[src/rtl/song_event_reader_pkg.sv]
// Shared definitions for the song event reader:
// entry field layout, end marker and FSM state encoding.
package song_event_reader_pkg;

  localparam int ENTRY_WIDTH = 16;

  localparam int TYPE_BIT = 15;
  localparam int NOTE_MSB = 14;
  localparam int NOTE_LSB = 9;
  localparam int DUR_MSB  = 8;
  localparam int DUR_LSB  = 3;
  localparam int META_MSB = 2;
  localparam int META_LSB = 0;

  localparam logic [ENTRY_WIDTH-1:0] END_MARKER = 16'h0000;

  localparam logic [2:0] ST_IDLE     = 3'd0;
  localparam logic [2:0] ST_FETCH    = 3'd1;
  localparam logic [2:0] ST_WAIT_ROM = 3'd2;
  localparam logic [2:0] ST_ISSUE    = 3'd3;
  localparam logic [2:0] ST_WAIT_ADV = 3'd4;
  localparam logic [2:0] ST_DONE     = 3'd5;

  typedef enum logic [2:0] {
    S_IDLE     = ST_IDLE,
    S_FETCH    = ST_FETCH,
    S_WAIT_ROM = ST_WAIT_ROM,
    S_ISSUE    = ST_ISSUE,
    S_WAIT_ADV = ST_WAIT_ADV,
    S_DONE     = ST_DONE
  } state_e;

  typedef struct packed {
    logic       type_signal;
    logic [5:0] note;
    logic [5:0] duration;
    logic [2:0] meta;
  } entry_t;

endpackage

[src/rtl/song_entry_decoder.sv]
// Splits one 16-bit song entry into its fields.
// Purely combinational; is_end flags the end marker.
module song_entry_decoder
  import song_event_reader_pkg::*;
(
  input  logic [ENTRY_WIDTH-1:0] entry,
  output logic [5:0]             note,
  output logic [5:0]             duration,
  output logic [2:0]             meta,
  output logic                   type_signal,
  output logic                   is_end
);

  assign note        = entry[NOTE_MSB:NOTE_LSB];
  assign duration    = entry[DUR_MSB:DUR_LSB];
  assign meta        = entry[META_MSB:META_LSB];
  assign type_signal = entry[TYPE_BIT];
  assign is_end      = (entry == END_MARKER);

endmodule

[src/rtl/song_event_reader.sv]
// Walks a song ROM, issuing one decoded entry per load_count
// and parking on wait entries until advance arrives.
module song_event_reader
  import song_event_reader_pkg::*;
#(
  parameter int ADDR_WIDTH = 7,
  parameter int SONG_WIDTH = 2
) (
  input  logic                           clk,
  input  logic                           reset,
  input  logic                           play_enable,
  input  logic                           new_song,
  input  logic [SONG_WIDTH-1:0]          song,
  input  logic                           advance,
  input  logic [ENTRY_WIDTH-1:0]         rom_data,
  output logic [SONG_WIDTH+ADDR_WIDTH-1:0] rom_addr,
  output logic [5:0]                     note,
  output logic [5:0]                     duration,
  output logic [2:0]                     meta,
  output logic                           type_signal,
  output logic                           load_count,
  output logic                           song_done
);

  localparam logic [ADDR_WIDTH-1:0] LAST_INDEX = '1;

  state_e                state_q;
  state_e                state_d;
  logic [ADDR_WIDTH-1:0] index_q;
  logic [ADDR_WIDTH-1:0] index_d;
  logic [SONG_WIDTH-1:0] song_q;
  logic [SONG_WIDTH-1:0] song_d;
  logic                  capture;
  logic                  last;
  entry_t                fields_q;
  entry_t                dec;
  logic                  dec_end;

  song_entry_decoder u_dec (
    .entry       (rom_data),
    .note        (dec.note),
    .duration    (dec.duration),
    .meta        (dec.meta),
    .type_signal (dec.type_signal),
    .is_end      (dec_end)
  );

  assign last = (index_q == LAST_INDEX);

  // Next state, next index/song and field capture strobe.
  always_comb begin
    state_d = state_q;
    index_d = index_q;
    song_d  = song_q;
    capture = 1'b0;
    if (new_song) begin
      state_d = S_FETCH;
      index_d = '0;
      song_d  = song;
    end else begin
      unique case (state_q)
        S_IDLE: begin
          if (play_enable) begin
            state_d = S_FETCH;
            index_d = '0;
            song_d  = song;
          end
        end
        S_FETCH: begin
          if (play_enable) state_d = S_WAIT_ROM;
        end
        S_WAIT_ROM: begin
          if (dec_end) begin
            state_d = S_DONE;
          end else begin
            capture = 1'b1;
            state_d = S_ISSUE;
          end
        end
        S_ISSUE: begin
          if (fields_q.type_signal && |fields_q.duration) begin
            state_d = S_WAIT_ADV;
          end else if (last) begin
            state_d = S_DONE;
          end else begin
            state_d = S_FETCH;
            index_d = index_q + 1'b1;
          end
        end
        S_WAIT_ADV: begin
          if (advance && play_enable) begin
            if (last) begin
              state_d = S_DONE;
            end else begin
              state_d = S_FETCH;
              index_d = index_q + 1'b1;
            end
          end
        end
        S_DONE: begin
          state_d = S_DONE;
        end
        default: begin
          state_d = S_IDLE;
        end
      endcase
    end
  end

  // State, index and selected-song registers.
  always_ff @(posedge clk) begin
    if (reset) begin
      state_q <= S_IDLE;
      index_q <= '0;
      song_q  <= '0;
    end else begin
      state_q <= state_d;
      index_q <= index_d;
      song_q  <= song_d;
    end
  end

  // Decoded fields hold until the next entry is captured.
  always_ff @(posedge clk) begin
    if (reset) begin
      fields_q <= '0;
    end else if (capture) begin
      fields_q <= dec;
    end
  end

  // ROM address moves only when FETCH is (re)entered.
  always_ff @(posedge clk) begin
    if (reset) begin
      rom_addr <= '0;
    end else if (state_d == S_FETCH) begin
      rom_addr <= {song_d, index_d};
    end
  end

  assign note        = fields_q.note;
  assign duration    = fields_q.duration;
  assign meta        = fields_q.meta;
  assign type_signal = fields_q.type_signal;
  assign load_count  = (state_q == S_ISSUE);
  assign song_done   = (state_q == S_DONE);

endmodule

[config.mk]
export PLATFORM = ihp-sg13g2
export DESIGN_NAME = song_event_reader
export DESIGN_NICKNAME = d
export VERILOG_FILES = /design/src/rtl/song_event_reader_pkg.sv /design/src/rtl/song_entry_decoder.sv /design/src/rtl/song_event_reader.sv
export SDC_FILE = /design/constraint.sdc
export NUM_CORES = 1
export LEC_CHECK = 0
export BUFFER_PORTS_ARGS = -buffer_cell sg13g2_buf_2
export CAP_MARGIN = 20
export CORE_MARGIN = 25
export CORE_UTILIZATION = 35
export DETAILED_ROUTE_END_ITERATION = 8
export PLACE_DENSITY_LB_ADDON = 0.12
export SKIP_CTS_REPAIR_TIMING = 1
export SLEW_MARGIN = 30
export SYNTH_ARGS = -nofsm -noshare
export SYNTH_HDL_FRONTEND = slang
export SYNTH_SLANG_ARGS = --single-unit
[constraint.sdc]
create_clock -name clk -period 2.6 [get_ports clk]
set_input_delay 0.26 -clock clk [delete_from_list [all_inputs] [get_ports clk]]
set_output_delay 0.26 -clock clk [all_outputs]
set_load 0.02 [all_outputs]
# Word-level counts from Yosys, hierarchy flattened
# Index checks and enable logic that the tools add are counted.
# word_totals
regBits	37
inputBits	23
output_inout_bits	27
elab_cells	41
# op_classes
add_sub_neg	1
n_eq_ne	7
n_mux	20
reduce_logical	5
# op_table
operator	count
$mux 7	5
$mux 3	7
$pmux 7 s3	1
$pmux 3 s6	1
$logic_not 16->1	1
$add 7x1->7 const B	1
$eq 7x7->1 const B	1
$eq 3x1->1 const B	2
$eq 3x2->1 const B	2
$eq 3x3->1 const B	2
$mux 2	3
$reduce_or 6->1	1
$logic_not 3->1	1
$mux 1	3
$logic_and 1x1->1	2

# Longest topological paths before layout
# Gate-level depths: netlist of the first run.
# depth
word_depth	6
ltp_mapped	8
ltp_nobuf	6

# By module
# From an unflattened synthesis of the first run, not the netlist that was laid out.
# hier_totals
cells_unflattened	256
hier_area_um2	3779.0
# modules_own_cells
module	instances	cells_per_inst	area_per_inst_um2	seq_area_each_um2
song_event_reader	1	235	3572.2	1812.6
song_entry_decoder	1	21	206.8	0.0

# Worst setup path before layout of the first run
# OpenSTA, ideal clock, no wires.
# synth_path
kind	input to register
startpoint	input rom_data[4]
endpoint	register fields_q (netlist bit duration[4])
setup_time_ns	0.122
arrival_time_ns	1.133
required_time_ns	2.478
path_slack_ns	1.345
cell_stages	8
cell_sequence	nor4_1 nand4_1 nand2b_1 or2_1 buf_2 buf_8 mux2_1 nor2b_1
# synth_via
elab_chain_cells	4
# synth_lines
item	line	rtl
start, declared	song_event_reader.sv:15	input logic [ENTRY_WIDTH-1:0] rom_data,
$logic_not 16->1	song_entry_decoder.sv:18	assign is_end = (entry == END_MARKER);
$mux 1	song_event_reader.sv:73	if (dec_end) begin
$mux 1	song_event_reader.sv:61	unique case (state_q)
$mux 1	song_event_reader.sv:56	if (new_song) begin
end signal, assigned	song_event_reader.sv:126	fields_q <= '0;
end signal, assigned	song_event_reader.sv:128	fields_q <= dec;
end, declared	song_event_reader.sv:35	entry_t fields_q;
# No other way between the ends.
# A chain may end at the register's enable or synchronous reset.

# Final worst setup path of the first run
# layout_path
startpoint	register state_q[1]
endpoint	register rom_addr[0]
# layout_via
elab_chain_cells	4
# layout_lines
item	line	rtl
start, declared	song_event_reader.sv:27	state_e state_q;
start signal, assigned	song_event_reader.sv:117	state_q <= state_d;
$eq 3x3->1 (tied with other cells)	song_event_reader.sv:61	
$pmux 3 s6	song_event_reader.sv:61	
$mux 3	song_event_reader.sv:56	
$eq 3x1->1	song_event_reader.sv:136	end else if (state_d == S_FETCH) begin
end signal, assigned	song_event_reader.sv:137	rom_addr <= {song_d, index_d};
end, declared	song_event_reader.sv:16	output logic [SONG_WIDTH+ADDR_WIDTH-1:0] rom_addr,
# Several ways; a longest one is shown, not always the timed one.

==> out/results.md, run 1 <==
| Parameter | Value |
| --- | --- |
| Status | complete, no violations |
| Final min period | 1510 ps |
| Register area | 1810 um2 |
| Clock sinks | 37 |
| Number of buffers between clock root and the deepest sink | 2 |
| CP peak stage delay | 200 ps |
| Die Y | 152 um |
| Max-fanout violation count | 0 |
| Count of port buffers added during placement | 49 |
| Detail Placement HPWL | 5760 um |
| Hold Fails Final Rpt | 0 |
| Count of non-filler cells in the finished layout | 299 |
| Ant diodes | 0 |
| Portion of synthesized cell area occupied by the leading cell type | 49.7% |
| Worst slew pin tran | 285 ps |
| Root buffer cell | sg13g2_buf_4 |
| I/O pin count | 50 |
| Total Wirelength | 7050 um |
| Final global-route overflow total | 0 |
| Top post-synthesis cells by area | sg13g2_dfrbpq_1 50%, sg13g2_mux2_1 9.9%, sg13g2_nor2b_1 7.0%, sg13g2_o21ai_1 4.5%, sg13g2_a21oi_1 3.2% |
| Critical path arrival | 1620 ps |
| R2r worst-path depth | 7 |
| Layout cell share with drive strength beyond 1 | 22.4% |
| Commonest cells after routing, fill and taps aside | 49 x sg13g2_buf_2, 37 x sg13g2_dfrbpq_1, 37 x sg13g2_tiehi |
| Critical Path Slowest Stage Cell | sg13g2_a21o_1 |
| Critical path peak fanout | 8 |
| Pins Over Slew Limit | 0 |
| Setup skew after layout | 3.62 ps |
| Synthesized area | 3650 um2 |
| Well Taps | 0 |
| Max Cap Viol | 0 |
| Top cell by count, worst path | sg13g2_nor2_2 |
| Areal power density over the cells | 256 nW/um2 |
| VDD IR max | 0.00191 V |
| Setup repair after global routing missed its margin | false |
| Maximum number of pins on one net before global-route repair | 9 |
| Synth Instances | 202 |
| Starting density of the core | 36.7% |
| Number of synthesis warnings | 1 |
| DRC errors left | 0 |
| Area of combinational cells with multiple inputs | 1600 um2 |
| Final setup violating endpoints | 0 |
| Total core area | 9950 um2 |
| Layout Nets | 321 |
| Achievable clock frequency | 0.662 GHz |
| Fillcell total | 626 |
| Violation count after the first detailed-route iteration | 90 |
| CTS tree | done |
| Static leakage | 363 nW |
| DR vias/cell | 5.29 |
| Most common library cell in the layout ignoring fill and taps | sg13g2_buf_2 |
| Critical path, cell by cell | buf_1 -> nor2_2 -> nand4_1 -> and3_2 -> a21o_1 -> nor2_2 -> mux2_1 |
| First drt pass iteration count | 4 |
| Gpl congestion | 0.462 |
| Clock latency reported for the late side of the worst-skew pair | 230 ps |
| Number of standard-cell rows in the floorplan | 26 |
| Number of vias after detailed routing | 1,582 |
| Wire length of the first global-routing pass | 10,800 um |
| Count of antenna-violating nets left after detailed routing | 0 |
| Area of placed instances | 4230 um2 |
| Fraction of the cycle the final worst path needs | 58.1% |
| Average cell area after synthesis | 18.1 um2 |
| Sequential fraction of the synthesis area | 49.7% |
| Classification of the worst setup path | reg2reg |
| Wire length per cell | 23.6 um |
| Most used DFF post-synth | sg13g2_dfrbpq_1 |
| Number of antenna violations at the first check in global routing | 0 |
| Floorplan die area | 23,100 um2 |
| R2R Setup Slk | 1090 ps |
| Growth of design area from synthesis to finish | 20.0% |
| Relative max-transition margin | 88.6% |
| Die extent in x | 152 um |
| H-tree level count | 3 |
| Startpoint class of the critical path | flop |
| Required time at the endpoint of the critical path | 2710 ps |
| Count of cells along the worst hold path | 2 |
| Final std cell area, no fill | 4380 um2 |
| Hold WS | 203 ps |
| Worst-path clk slew | 40 ps |
| Number of synthesized register bits | 37 |
| Post-placement cell count | 287 |
| Post-synth cell types | 32 |
| Total global routing track utilization | 4.31% |
| Total CTS buffers | 9 |
| Hold Path Class | in2reg |
| Crit. End Element | flop |
| Final TNS setup | 0 ps |
| Most area-hungry cell type in the Yosys netlist | sg13g2_dfrbpq_1 |
| Vias in the first global route | 1,666 |
[state kept, by name (all words and copies together) (netlist names)]
name and flops:
rom_addr 9, index_q 7, duration 6, note 6, meta 3, state_q 3, song_q 2, type_signal 1
[stage by stage]
step	util (%)	worst slack [ps]	power, mW
6_report	44.0	1090	1.12
5_1_grt	44.0	915	1.17
4_1_cts	44.0	1060	1.13
3_5_place_dp	42.5	1010	0.869
3_3_place_gp	42.5	1030	0.870
2_1_floorplan	-	1340	0.850
[cells in the mapped netlist, drive strengths merged, types with 6 or more instances]
cell type / n
nor2: 13
or2: 7
a21oi: 14
nand2: 6
mux2: 20
a22oi: 6
buf: 9
o21ai: 18
nor2b: 29
nand2b: 7
inv: 6
dfrbpq: 37
[cell type report]
cell class | instances | share of cell area, %
sequential | 37 | 41.4
multi-input combinational | 148 | 36.6
timing repair buffer | 59 | 11.8
tie | 37 | 6.13
clock buffer | 9 | 2.98
inverter | 6 | 0.746
clock inverter | 3 | 0.373
[cell families (layout without fill, tap and decap cells)]
logic type | after synthesis | after routing | synth area share, %
buffers and inverters | 16 | 77 | 6.26
AND/OR/NAND/NOR | 85 | 85 | 22.1
AO/OA/AOI/OAI | 43 | 43 | 11.8
other | 1 | 37 | 0.199
multiplexers | 20 | 20 | 9.94
flip-flops | 37 | 37 | 49.7
[power breakdown]
part,internal [mW],total [mW],switching [mW]
Sequential,0.779,0.782,0.00268
Combinational,0.0344,0.0777,0.0433
Clock,0.130,0.260,0.129
Total,0.944,1.12,0.175
[path summary, 6_finish.rpt]
check / start / endpoint
max reg2reg: state_q[1]$_SDFF_PP0_ / rom_addr[0]$_SDFFE_PP0P_
max: state_q[1]$_SDFF_PP0_ / rom_addr[0]$_SDFFE_PP0P_
min reg2reg: song_q[1]$_SDFF_PP0_ / song_q[1]$_SDFF_PP0_
min: reset / song_q[1]$_SDFF_PP0_
[critical path: cells and delay by family, from the launching register on]
family          cells  cell delay, ps
compound gates      1             200
buf+inv             1             150
flops               1             190
mux                 1             190
simple gates        4             660
[layer usage]
| metal | wire, um | GRT usage [%] | vias to the layer above |
|---|---|---|---|
| Metal1 | - | - | 892 |
| Metal3 | 3220 | 7.22 | 16 |
| Metal5 | 0 | 0 | - |
| Metal4 | 117 | 0 | 0 |
| Metal2 | 3710 | 10.4 | 674 |
(Power assumes the default switching activity.)
==> run 2, diff against run 1 <==
==> constraint.sdc (replaced) <==
create_clock -name clk -period 1.5 [get_ports clk]
set_input_delay 0.15 -clock clk [delete_from_list [all_inputs] [get_ports clk]]
set_output_delay 0.15 -clock clk [all_outputs]
set_load 0.02 [all_outputs]
==> out/results.md, run 2 (same netlist as run 1, synthesis figures left out) <==
| Parameter | Value |
| --- | --- |
| Detail Placement HPWL | 5820 um |
| H-tree level count | 3 |
| Die extent in x | 152 um |
| Most common library cell in the layout ignoring fill and taps | sg13g2_buf_2 |
| Register name with the most flops | rom_addr |
| Status | complete, no violations |
| Flip-flop count of the largest register, all copies and words added | 9 |
| DRC errors left | 0 |
| Total core area | 9950 um2 |
| R2r worst-path depth | 7 |
| Pins Over Slew Limit | 0 |
| Final setup violating endpoints | 0 |
| Setup skew after layout | 3.86 ps |
| Ant diodes | 0 |
| Die Y | 152 um |
| I/O pin count | 50 |
| Wire length of the first global-routing pass | 11,000 um |
| Launching point of the worst reg2reg path | state_q[1]$_SDFF_PP0_ |
| Critical path arrival | 1450 ps |
| Count of antenna-violating nets left after detailed routing | 0 |
| Final std cell area, no fill | 4410 um2 |
| Gpl congestion | 0.464 |
| R2R Setup Slk | 160 ps |
| Final global-route overflow total | 0 |
| Static leakage | 356 nW |
| Layout Nets | 325 |
| Max Cap Viol | 0 |
| Root buffer cell | sg13g2_buf_4 |
| Final min period | 1340 ps |
| Worst-path clk slew | 40 ps |
| Growth of design area from synthesis to finish | 20.9% |
| Total Wirelength | 7190 um |
| Critical path peak fanout | 8 |
| Well Taps | 0 |
| Setup repair after global routing missed its margin | false |
| Hold endpoint | song_q[1]$_SDFF_PP0_ |
| Fin util | 44.3% |
| Hold Fails Final Rpt | 0 |
| Number of buffers between clock root and the deepest sink | 2 |
| Layout cell share with drive strength beyond 1 | 23.1% |
| Max-fanout violation count | 0 |
| Final TNS setup | 0 ps |
| Classification of the worst setup path | reg2reg |
| First drt pass iteration count | 4 |
| Wire length per cell | 23.7 um |
| Area of combinational cells with multiple inputs | 1600 um2 |
| Starting density of the core | 36.7% |
| Clock latency reported for the late side of the worst-skew pair | 230 ps |
| Startpoint of the worst setup timing path | state_q[1]$_SDFF_PP0_ |
| Total CTS buffers | 9 |
| Violation count after the first detailed-route iteration | 135 |
| Fillcell total | 650 |
| Vias in the first global route | 1,684 |
| Count of port buffers added during placement | 49 |
| Hold Path Class | in2reg |
| DR vias/cell | 5.19 |
| Maximum number of pins on one net before global-route repair | 9 |
| Worst slew pin tran | 255 ps |
| Relative max-transition margin | 89.8% |
| Floorplan die area | 23,100 um2 |
| Number of vias after detailed routing | 1,572 |
| Largest regs | rom_addr: 9 flops, index_q: 7 flops |
| Fraction of the cycle the final worst path needs | 89.6% |
| Startpoint class of the critical path | flop |
| Areal power density over the cells | 441 nW/um2 |
| VDD IR max | 0.00213 V |
| Total global routing track utilization | 4.34% |
| Count of cells along the worst hold path | 2 |
| Commonest cells after routing, fill and taps aside | 52 x sg13g2_buf_2, 37 x sg13g2_dfrbpq_1, 37 x sg13g2_tiehi |
| Area of placed instances | 4260 um2 |
| Number of antenna violations at the first check in global routing | 0 |
| Register area | 1810 um2 |
| Endpoint of the worst-slack reg-to-reg timing path | rom_addr[1]$_SDFFE_PP0P_ |
| CTS tree | done |
| Clock sinks | 37 |
| Crit. End Element | flop |
| Required time at the endpoint of the critical path | 1610 ps |
| Achievable clock frequency | 0.744 GHz |
| Hold wc startpoint | reset |
| Number of standard-cell rows in the floorplan | 26 |
## run 2: cell types whose count changed in the layout (fill, tap and decap cells not counted)
cell,delta
sg13g2_buf_2,+3
sg13g2_buf_1,+1
## run 2: worst max-delay path: stages (launching register included)
cell and delay (ps):
sg13g2_dfrbpq_1 240, sg13g2_nor2_2 160, sg13g2_nand4_1 200, sg13g2_and3_2 160, sg13g2_a21o_1 150, sg13g2_buf_1 130
sg13g2_o21ai_1 110, sg13g2_o21ai_1 60
## run 2: stage by stage
step / power [mW] / setup slack, ps / hold WS [ps] / std cells
after floorplan: 1.47 / 250 / 276 / 238
after global placement: 1.51 / 124 / 297 / 290
after detailed placement: 1.51 / 108 / 299 / 290
after CTS: 1.97 / 130 / 93.4 / 302
after global routing: 2.01 / 19.1 / 92.7 / 303
final: 1.95 / 156 / 101 / 303
## run 2: how the worst max path moves through the flow
stage	end	slack, ps	cells past startpoint
2_1_floorplan	rom_addr[0]$_SDFFE_PP0P_	250	6
3_3_place_gp	note[1]$_SDFFE_PP0P_	120	8
3_5_place_dp	note[1]$_SDFFE_PP0P_	110	8
4_1_cts	rom_addr[3]$_SDFFE_PP0P_	130	7
5_1_grt	rom_addr[1]$_SDFFE_PP0P_	20	7
6_report	rom_addr[1]$_SDFFE_PP0P_	160	7
## run 2: layout make-up
| class | instances | area share (%) |
|---|---|---|
| flip-flops and latches | 37 | 41.1 |
| multi-input cells | 148 | 36.3 |
| repair buffers | 63 | 12.5 |
| tie cells | 37 | 6.08 |
| clock buffers | 9 | 2.96 |
| inverters | 6 | 0.740 |
| clock inverters | 3 | 0.370 |
## run 2: routing by layer
metal | vias up | GRT usage (%) | wire (um) | share of wire, %
Metal1 | 903 | - | - | -
Metal2 | 654 | 10.6 | 3770 | 52
Metal3 | 15 | 7.11 | 3300 | 46
Metal4 | 0 | 0 | 120 | 1.7
Metal5 | - | 0 | 0 | 0
## run 2: power by group
group	internal, mW	switching, mW
Clock	0.226	0.229
Sequential	1.35	0.00679
Combinational	0.0607	0.0738
==> run 3, diff against run 2 <==
==> constraint.sdc (replaced) <==
create_clock -name clk -period 1.3 [get_ports clk]
set_input_delay 0.13 -clock clk [delete_from_list [all_inputs] [get_ports clk]]
set_output_delay 0.13 -clock clk [all_outputs]
set_load 0.02 [all_outputs]
==> out/results.md, run 3 (same netlist as run 1, synthesis figures left out) <==
| Parameter | Value |
| --- | --- |
| Status | complete, no violations |
| Switching share of power | 16.0% |
| Setup repair after global routing missed its margin | true |
| Capture point of the worst path | index_q[4]$_SDFF_PP0_ |
| Post-route total power | 2.27 mW |
| Total CTS buffers | 9 |
| Worst setup slack after placement | -28.6 ps |
| Flip-flop count of the largest register, all copies and words added | 9 |
| I/O pin count | 50 |
| Critical path peak fanout | 4 |
| Growth of design area from synthesis to finish | 28.5% |
| Fin util | 47.1% |
| Number of antenna violations at the first check in global routing | 0 |
| Startpoint class of the critical path | flop |
| Clock latency reported for the late side of the worst-skew pair | 230 ps |
| Relative max-transition margin | 90.4% |
| Register name with the most flops | rom_addr |
| Max-fanout violation count | 0 |
| Largest regs | rom_addr: 9 flops, index_q: 7 flops |
| DRC errors left | 0 |
| Detail Placement HPWL | 5890 um |
| Launching point of the worst reg2reg path | duration[3]$_SDFFE_PP0P_ |
| DR vias/cell | 5.17 |
| First drt pass iteration count | 4 |
| Fillcell total | 644 |
| Count of port buffers added during placement | 49 |
| Gpl congestion | 0.472 |
| Hold WS | 115 ps |
| Sw power | 0.363 mW |
| Die Y | 152 um |
| Final std cell area, no fill | 4690 um2 |
| Endpoint of the worst-slack reg-to-reg timing path | index_q[4]$_SDFF_PP0_ |
| Clock sinks | 37 |
| H-tree level count | 3 |
| Die extent in x | 152 um |
| Proportion of power drawn by the clock network | 23.1% |
| Violation count after the first detailed-route iteration | 94 |
| R2r worst-path depth | 9 |
| Fraction of the cycle the final worst path needs | 99.4% |
| Worst slew pin tran | 241 ps |
| Most common library cell in the layout ignoring fill and taps | sg13g2_buf_2 |
| Commonest cells after routing, fill and taps aside | 55 x sg13g2_buf_2, 37 x sg13g2_tiehi, 36 x sg13g2_dfrbpq_1 |
| CTS tree | done |
| Sequential fraction of design power | 69.1% |
| Layout cell share with drive strength beyond 1 | 23.8% |
| Count of cells along the worst hold path | 3 |
| Number of vias after detailed routing | 1,716 |
| Floorplan die area | 23,100 um2 |
| Max Cap Viol | 0 |
| Well Taps | 0 |
| Areal power density over the cells | 483 nW/um2 |
| Wire length per cell | 22.4 um |
| Total core area | 9950 um2 |
| Startpoint of the worst setup timing path | duration[3]$_SDFFE_PP0P_ |
| Worst-path clk slew | 40 ps |
| Final global-route overflow total | 0 |
| Static leakage | 342 nW |
| Layout Nets | 354 |
| Area of placed instances | 4450 um2 |
| Required time at the endpoint of the critical path | 1410 ps |
| Total Wirelength | 7430 um |
| Total global routing track utilization | 4.45% |
| Final min period | 1290 ps |
| Final setup slack of the worst path | 7.93 ps |
| R2R Setup Slk | 8 ps |
| Hold Fails Final Rpt | 0 |
| Critical path arrival | 1400 ps |
| Design internal power | 1.90 mW |
| Logic pwr share | 7.7% |
| Number of standard-cell rows in the floorplan | 26 |
| Maximum number of pins on one net before global-route repair | 9 |
| Pins Over Slew Limit | 0 |
| Ant diodes | 0 |
| Final setup violating endpoints | 0 |
| Root buffer cell | sg13g2_buf_4 |
| Number of buffers between clock root and the deepest sink | 2 |
| Classification of the worst setup path | reg2reg |
| Starting density of the core | 36.7% |
| Wire length of the first global-routing pass | 11,300 um |
| Hold Path Class | in2reg |
| Crit. End Element | flop |
| Achievable clock frequency | 0.774 GHz |
| VDD IR max | 0.00617 V |
| Setup skew after layout | 4.93 ps |
| Vias in the first global route | 1,798 |
| Count of antenna-violating nets left after detailed routing | 0 |
-- run 3: routing by layer --
metal   vias up  routed length (um)  track usage (%)
Metal5        -                   0                0
Metal4        0                  65                0
Metal3       16                3380             7.55
Metal2      743                3990             10.6
Metal1      957                   -                -
-- run 3: stage by stage --
| step | cells | setup TNS [ps] |
|---|---|---|
| after global routing | 332 | -1050 |
| after detailed placement | 309 | -353 |
| final | 332 | 0 |
| after floorplan | 238 | 0 |
| after CTS | 321 | -9.45 |
| after global placement | 309 | -114 |
-- run 3: layout make-up --
| type | instances | area (um2) | area share, % |
|---|---|---|---|
| Sequential cell | 37 | 1810 | 38.7 |
| Multi-Input combinational cell | 148 | 1610 | 34.4 |
| Timing Repair Buffer | 92 | 816 | 17.4 |
| Tie cell | 37 | 269 | 5.73 |
| Clock buffer | 9 | 131 | 2.79 |
| Inverter | 6 | 32.7 | 0.696 |
| Clock inverter | 3 | 16.3 | 0.348 |
-- run 3: power by group through the flow --
stage	sequential (mW)	combinational (mW)	clock, mW
3_5_place_dp	1.58	0.169	0
6_report	1.57	0.175	0.524
3_3_place_gp	1.58	0.169	0
5_1_grt	1.56	0.194	0.600
2_1_floorplan	1.59	0.112	0
4_1_cts	1.56	0.169	0.550
-- run 3: worst max-delay path: stages, from the launching register on --
cell	delay, ps
sg13g2_dfrbpq_2	190
sg13g2_nor4_2	190
sg13g2_a21oi_2	110
sg13g2_buf_1	90
sg13g2_a22oi_1	130
sg13g2_buf_2	130
sg13g2_o21ai_1	50
sg13g2_a22oi_1	140
sg13g2_buf_1	110
sg13g2_nor2_1	30
-- run 3: worst min-delay path by stage --
stage | start | endpoint | slack (ps)
finish | song[1] | song_q[1]$_SDFF_PP0_ | 110
detailed placement | song_q[1]$_SDFF_PP0_ | song_q[1]$_SDFF_PP0_ | 300
CTS | song[1] | song_q[1]$_SDFF_PP0_ | 100
global route | song[0] | song_q[0]$_SDFF_PP0_ | 90
global placement | song_q[1]$_SDFF_PP0_ | song_q[1]$_SDFF_PP0_ | 300
floorplan | play_enable | state_q[1]$_SDFF_PP0_ | 260
